--- src/rtl/fetch_unit.sv ---
// fetch_unit -- instruction fetch stage.
//
// Holds the program counter, presents it to a combinational-read instruction
// memory on addy, and latches the returned word into the instruction register
// one cycle later. A small FSM (BOOT -> FETCH -> HALT) sequences start-up and
// the sticky halt.
//
// Configuration macro: FETCH_WRAP_HALT_EN
//   undefined (default): PC wraps 1023 -> 0 and fetching continues.
//   defined: the fetch from 1023 is latched, then the unit halts with PC = 1023.
//
// Ports:
//   clock        in   rising-edge clock
//   reset        in   asynchronous, active-high reset
//   stall        in   hold PC and IR this cycle (any coincident branch is dropped)
//   branchTaken  in   redirect fetch to branchTarget
//   branchTarget in   [9:0] redirect address
//   halt         in   stop fetching; sticky until reset
//   RAMOuput     in   [31:0] instruction memory read data for addy
//   addy         out  [9:0] current PC
//   instruction  out  [31:0] instruction register
//   pcOfInstr    out  [9:0] address the instruction register was fetched from
//   valid        out  instruction register holds a live instruction
//   halted       out  unit is in HALT
module fetch_unit #(
    parameter logic [9:0] RESET_PC = 10'd0
) (
    input  logic        clock,
    input  logic        reset,
    input  logic        stall,
    input  logic        branchTaken,
    input  logic [9:0]  branchTarget,
    input  logic        halt,
    input  logic [31:0] RAMOuput,
    output logic [9:0]  addy,
    output logic [31:0] instruction,
    output logic [9:0]  pcOfInstr,
    output logic        valid,
    output logic        halted
);

    typedef enum logic [1:0] {BOOT, FETCH, HALT} state_t;

    state_t      state, state_nxt;
    logic [9:0]  pc_p0, pc_nxt;
    logic [31:0] ir_p1, ir_nxt;
    logic [9:0]  pc_of_instr_p1, pc_of_instr_nxt;
    logic        vld_p1, vld_nxt;
    // Set after the last fetch from address 1023 when overflow halts the unit;
    // turns into a halt on the following FETCH cycle.
    logic        wrap_pend, wrap_pend_nxt;

    always_ff @(posedge clock or posedge reset) begin
        if (reset) begin
            state          <= BOOT;
            pc_p0          <= RESET_PC;
            ir_p1          <= 32'd0;
            pc_of_instr_p1 <= 10'd0;
            vld_p1         <= 1'b0;
            wrap_pend      <= 1'b0;
        end else begin
            state          <= state_nxt;
            pc_p0          <= pc_nxt;
            ir_p1          <= ir_nxt;
            pc_of_instr_p1 <= pc_of_instr_nxt;
            vld_p1         <= vld_nxt;
            wrap_pend      <= wrap_pend_nxt;
        end
    end

    always_comb begin
        state_nxt       = state;
        pc_nxt          = pc_p0;
        ir_nxt          = ir_p1;
        pc_of_instr_nxt = pc_of_instr_p1;
        vld_nxt         = vld_p1;
        wrap_pend_nxt   = wrap_pend;
        case (state)
            BOOT: begin
                // halt seen during the boot cycle diverts straight into HALT
                state_nxt = halt ? HALT : FETCH;
            end
            FETCH: begin
                if (halt || wrap_pend) begin
                    state_nxt     = HALT;
                    ir_nxt        = 32'd0;
                    vld_nxt       = 1'b0;
                    wrap_pend_nxt = 1'b0;
                end else if (stall) begin
                    // hold everything; a branch requested now is dropped
                end else if (branchTaken) begin
                    // squash the wrong-path word currently being read
                    pc_nxt  = branchTarget;
                    ir_nxt  = 32'd0;
                    vld_nxt = 1'b0;
                end else begin
                    ir_nxt          = RAMOuput;
                    pc_of_instr_nxt = pc_p0;
                    vld_nxt         = 1'b1;
                    pc_nxt          = pc_p0 + 10'd1;
`ifdef FETCH_WRAP_HALT_EN
                    if (pc_p0 == 10'd1023) begin
                        pc_nxt        = pc_p0;
                        wrap_pend_nxt = 1'b1;
                    end
`endif
                end
            end
            HALT: begin
                // sticky: only reset leaves HALT
            end
            default: begin
                state_nxt = BOOT;
            end
        endcase
    end

    assign addy        = pc_p0;
    assign instruction = ir_p1;
    assign pcOfInstr   = pc_of_instr_p1;
    assign valid       = vld_p1;
    assign halted      = (state == HALT);

endmodule

--- config.mk ---
export PLATFORM = asap7
export DESIGN_NAME = fetch_unit
export DESIGN_NICKNAME = d
export VERILOG_FILES = /design/src/rtl/fetch_unit.sv
export SDC_FILE = /design/constraint.sdc
export NUM_CORES = 1
export LEC_CHECK = 0
export ABC_AREA = 1
export BUFFER_PORTS_ARGS = -buffer_cell BUFx4_ASAP7_75t_R
export CORE_UTILIZATION = 25
export CORNER = BC
export CTS_BUF_LIST = BUFx4_ASAP7_75t_R
export CTS_CLUSTER_DIAMETER = 40
export CTS_CLUSTER_SIZE = 14
export DETAILED_ROUTE_END_ITERATION = 10
export GPL_ROUTABILITY_DRIVEN = 0
export GPL_TIMING_DRIVEN = 0
export PLACE_DENSITY = 0.48
export SYNTH_ARGS = -nofsm -noshare
export SYNTH_HDL_FRONTEND = slang
export SYNTH_SLANG_ARGS = --single-unit
--- constraint.sdc ---
# times in ps, capacitances in fF
create_clock -name clock -period 230 [get_ports clock]
set_clock_uncertainty 5 [all_clocks]
set_input_delay 46 -clock clock [delete_from_list [all_inputs] [get_ports clock]]
set_output_delay 46 -clock clock [all_outputs]
set_load 2 [all_outputs]
==> impl_metrics.json, run 1 <==
{
  "worstReg2RegStart": "addy[0]",
  "path_clk_slew_ps": 24,
  "reg2regPathDepth": 5,
  "std_cell_rows": 45,
  "drive_above_1_share_pct": 32.56,
  "yosysUniqueCellTypes": 25,
  "pin_count": 101,
  "n_antenna_cell": 0,
  "fin_util_pct": 36.55,
  "stdcell_count": 520,
  "grt_pass1_wl_microns": 1423,
  "r2r_end": "addy[6]",
  "die-width_microns": 14.47,
  "period_minus_slack_ps": 194.7,
  "syn_area_sq_um": 38.87,
  "dp_cells": 512,
  "clock_latency_ps": 45,
  "max-cap-violations": 0,
  "cts_tree": "built",
  "dieArea_sq_um": 209.4,
  "synth_ff_type": "DFFASRHQNx1",
  "antenna_violating_nets_post_route": 0,
  "drv_slew": 0,
  "die_y_microns": 14.47,
  "dr.first_iter.drc_count": 19,
  "powerDensity_mw_per_mm2": 29390,
  "m4_length_microns": 69,
  "core-area_sq_um": 150.9,
  "status": "complete, no violations",
  "start_util_pct": 25.76,
  "startpoint": "addy[6]",
  "dr.pass1.iters": 2,
  "period_share_pct": 84.66,
  "grt_max_degree": 33,
  "r2r_setup_slack_ps": 41,
  "cts.htree.levels": 2,
  "track_usage_pct": 5.306,
  "critPathRequiredTime_ps": 179,
  "critPathArrivalTime_ps": 144,
  "setup_viol": 0,
  "wire_per_inst_microns": 1.710,
  "portBuffers": 100,
  "dr_wl_m3_microns": 382,
  "setup-tns-final_ps": 0,
  "cts_resized": 0,
  "ctsLongestPathBuffers": 2,
  "area_growth_pct": 41.90,
  "grt_pass1_vias": 2731,
  "hold_violations": 0,
  "top_layer_used": "M5",
  "postCtsSetupBuffers": 0,
  "syn_avg_cell_area_sq_um": 0.1456,
  "globalRoute.totalOverflow": 0,
  "vias": 2838,
  "irDropWorstVdd_mv": 4.669,
  "holdWs_ps": 10.82,
  "drt_wl_total_microns": 889,
  "drc": 0,
  "rsz0062_at_grt": "no",
  "hold_class": "in2reg",
  "wl_m2_microns": 396,
  "timing.slew.headroom_pct": 73.55,
  "clock-sinks": 55,
  "vias_per_cell": 5.458,
  "cts_hold_buf": 0,
  "ys_seq_area_share_pct": 53.64,
  "dp_hpwl_microns": 699.8,
  "synth_warnings": 1,
  "cp-endpoint": "addy[6]",
  "synth-async-reset-ratio_pct": 100.0,
  "max_freq_mhz": 5135,
  "power.leakage_nw": 25.90,
  "cts_buffers": 5,
  "cp-start-kind": "register",
  "worstMarginPinSlew_ps": 84.63,
  "crit_type": "reg2out",
  "nets": 476,
  "synth-seq-cells": 55,
  "cts_root_buf": "BUFx4",
  "synth_cells": 267,
  "cp_max_fo": 4,
  "worst_setup_path_end_kind": "primary output"
}
## cell families after synthesis
logic type             Yosys count  synth area share [%]
AOI/OAI and AO/OA               71                 20.37
buffers and inverters           76                 10.47
DFF                             55                 53.64
other                            1                0.1125
and+or+nand+nor                 64                 15.42
## worst min path at each step
stage                            endpoint  slack (ps)  cells after the start            from
after floorplan                   addy[2]          40                      1         addy[2]
after global placement            addy[2]          42                      1         addy[2]
after detailed placement   instruction[2]          43                      2  instruction[2]
after CTS                 instruction[19]          10                      2    RAMOuput[19]
after global routing      instruction[19]           8                      2    RAMOuput[19]
final                     instruction[19]          11                      2    RAMOuput[19]
## cells in the mapped netlist (2+ instances only)
cell | number | share of area (%)
NOR3x1 | 2 | 0.83
BUFx2 | 9 | 1.7
AOI21x1 | 12 | 3.6
INVx1 | 58 | 6.5
BUFx3 | 4 | 0.90
AND2x2 | 7 | 1.6
OAI21x1 | 9 | 2.7
DFFASRHQNx1 | 55 | 54
AO22x1 | 20 | 6.8
AND3x1 | 12 | 2.7
NAND2x2 | 2 | 0.75
AO21x1 | 26 | 5.9
NOR2x1 | 25 | 5.6
INVx2 | 3 | 0.45
NAND2x1 | 13 | 2.9
## layout by cell type, fill, tap and decap left out, drive strengths merged, types with 2 or more instances in the layout
cell,count
AO21,26
NOR2,26
AO22,20
NAND2,15
AND2,7
OAI21,9
TIEHI,55
AND3,12
INV,64
NOR3,2
DFFASRHQN,55
AOI21,12
BUF,121
## through the flow
step	area (sq um)	total power [W]	setup WS, ps
finish	55.16	0.001621	35.27
global route	55.16	0.001688	31.45
detailed placement	54.40	0.001457	43.48
floorplan	41.23	0.001096	58.99
CTS	55.16	0.001642	34.76
global placement	54.06	0.001455	32.68
## power by group
part / internal [W] / switching [W] / total (W)
clock: 0.0000673 / 0.000116 / 0.000184
sequential: 0.000537 / 0.0000832 / 0.000620
combinational: 0.000427 / 0.000391 / 0.000818
total: 0.00103 / 0.000591 / 0.00162
## critical path, cell delays in order (launching register included)
cell	delay [ps]
DFFASRHQNx1	58
INVx1	17
BUFx4	22
## final cells by class
cell class,count,area [sq um]
Fill cell,759,95.75
Sequential cell,55,20.85
Multi-Input combinational cell,135,13.91
Timing Repair Buffer,101,10.53
Inverter,62,2.814
Tap cell,90,2.624
Tie cell,55,2.406
Buffer,14,1.268
Clock buffer,6,0.6124
Clock inverter,2,0.1458
## per-layer routing
layer	GRT usage, %	vias to the layer above
M1	-	1101
M2	12.49	1543
M3	9.596	153
M4	2.131	41
M5	1.925	0
M6	0	0
M7	0	-
## flip-flops by register name, indices dropped and copies added (netlist names)
name	cells
addy	10
instruction	32
pcOfInstr	10
state	2
valid	1
Note: power is estimated with default switching activity, not from simulation.
==> run 2, diff against run 1 <==
Clock period 230 ps to 190 ps, I/O delays scaled along.
==> run 2 against run 1 <==
  * Critical path depth unchanged
  * Sequential cell count is the same
  * Die area unchanged
  * Combinational power is 23% higher
  * Register-to-register slack worse by 28 ps
  * Setup slack worse by 31 ps
  * Wire length unchanged
  * Cell count increased by 0.19%
  * Critical endpoint is now addy[2]
  * Largest cell class unchanged
==> impl_metrics.json, run 2 (same netlist as run 1, synthesis figures left out) <==
{
  "r2r_setup_slack_ps": 12,
  "antenna_violating_nets_post_route": 0,
  "cp-start-kind": "register",
  "cts.htree.levels": 2,
  "grt_pass1_vias": 2731,
  "holdWs_ps": 2.920,
  "hold_class": "in2reg",
  "critPathRequiredTime_ps": 147,
  "setup_viol": 0,
  "worstMarginPinSlew_ps": 84.35,
  "powerDensity_mw_per_mm2": 35700,
  "rsz0062_at_grt": "no",
  "critPathArrivalTime_ps": 143,
  "cp-endpoint": "addy[2]",
  "mostFrequentLayoutCells": "106 x BUFx4, 57 x INVx1, 55 x DFFASRHQNx1, 55 x TIEHIx1, 26 x AO21x1",
  "worstReg2RegStart": "addy[0]",
  "stdcell_area_sq_um": 55.43,
  "globalRoute.totalOverflow": 0,
  "pin_count": 101,
  "n_antenna_cell": 0,
  "cts_buffers": 5,
  "max_freq_mhz": 5379,
  "power.leakage_nw": 26.12,
  "cp_max_fo": 4,
  "dieArea_sq_um": 209.4,
  "worst_setup_path_end_kind": "primary output",
  "fin_util_pct": 36.73,
  "dp_hpwl_microns": 699.8,
  "vias": 2814,
  "status": "complete, no violations",
  "area_growth_pct": 42.61,
  "largest_reg_flops": 32,
  "period_minus_slack_ps": 185.9,
  "nets": 477,
  "start_util_pct": 25.76,
  "core-area_sq_um": 150.9,
  "final_common_cell": "BUFx4",
  "grt_max_degree": 33,
  "placed_area_sq_um": 54.40,
  "ctsLongestPathBuffers": 2,
  "clock_latency_ps": 45,
  "cts_root_buf": "BUFx4",
  "grt_pass1_wl_microns": 1423,
  "drt_wl_total_microns": 889,
  "path_clk_slew_ps": 24,
  "crit_type": "reg2out",
  "timing.slew.headroom_pct": 73.64,
  "max-cap-violations": 0,
  "cts_tree": "built",
  "hold_violations": 0,
  "r2r_end": "addy[7]",
  "drive_above_1_share_pct": 33.18,
  "die_y_microns": 14.47,
  "die-width_microns": 14.47,
  "reg2regPathDepth": 6,
  "std_cell_rows": 45,
  "setup-tns-final_ps": 0,
  "vias_per_cell": 5.401,
  "dr.pass1.iters": 3,
  "place_ws_ps": 3.992,
  "fin_ws_ps": 4.092,
  "dr.first_iter.drc_count": 22,
  "drc": 0,
  "drv_slew": 0,
  "period_share_pct": 97.85,
  "startpoint": "addy[2]",
  "clock-sinks": 55,
  "portBuffers": 100,
  "irDropWorstVdd_mv": 5.656,
  "track_usage_pct": 5.306,
  "wire_per_inst_microns": 1.706
}
## run 2: metal layers
layer,routed length (microns),track usage (%),part of all wire (%),vias up
M2,391,12.49,44,1520
M3,385,9.596,43,151
M5,40,1.925,4.5,0
M6,0,0,0,0
M7,0,0,0,-
M1,-,-,-,1102
M4,71,2.131,8.0,41
## run 2: how the worst min path moves through the flow
stage / from / end / slack, ps / depth (start not counted)
floorplan: RAMOuput[11] / instruction[11] / 35 / 1
global placement: addy[2] / addy[2] / 42 / 1
detailed placement: instruction[2] / instruction[2] / 43 / 2
CTS: RAMOuput[19] / instruction[19] / 2 / 2
global route: RAMOuput[19] / instruction[19] / 0.1 / 2
finish: RAMOuput[19] / instruction[19] / 3 / 2
## run 2: power breakdown
part           internal, W  switching, W  total, W
combinational     0.000523      0.000483   0.00101
clock            0.0000815      0.000140  0.000222
sequential        0.000650      0.000101  0.000751
total              0.00125      0.000725   0.00198
## run 2: worst max-delay path: stages (launching register included)
cell and delay [ps]:
DFFASRHQNx1 58, INVx1 17, BUFx4 22
## run 2: area by class of cell
cell class,count,area (sq um)
repair buffers,102,10.61
plain buffers,14,1.268
clock buffers,6,0.6124
well taps,90,2.624
clock inverters,2,0.1458
fillers,762,95.47
tie cells,55,2.406
inverters,62,2.814
multi-input cells,135,14.10
flip-flops and latches,55,20.85
## run 2: what timing repair did
| item | CTS | global route |
|---|---|---|
| gates resized for setup | 0 | 2 |
| setup endpoints to repair | 0 | 3 |
| setup buffers | 0 | 1 |
| hold buffers | 0 | 0 |
| hold endpoints to repair | 0 | 0 |
## run 2: through the flow
stage | cells | power [W]
floorplan | 321 | 0.001326
global placement | 511 | 0.001761
detailed placement | 512 | 0.001764
CTS | 520 | 0.001987
global route | 521 | 0.002061
finish | 521 | 0.001979
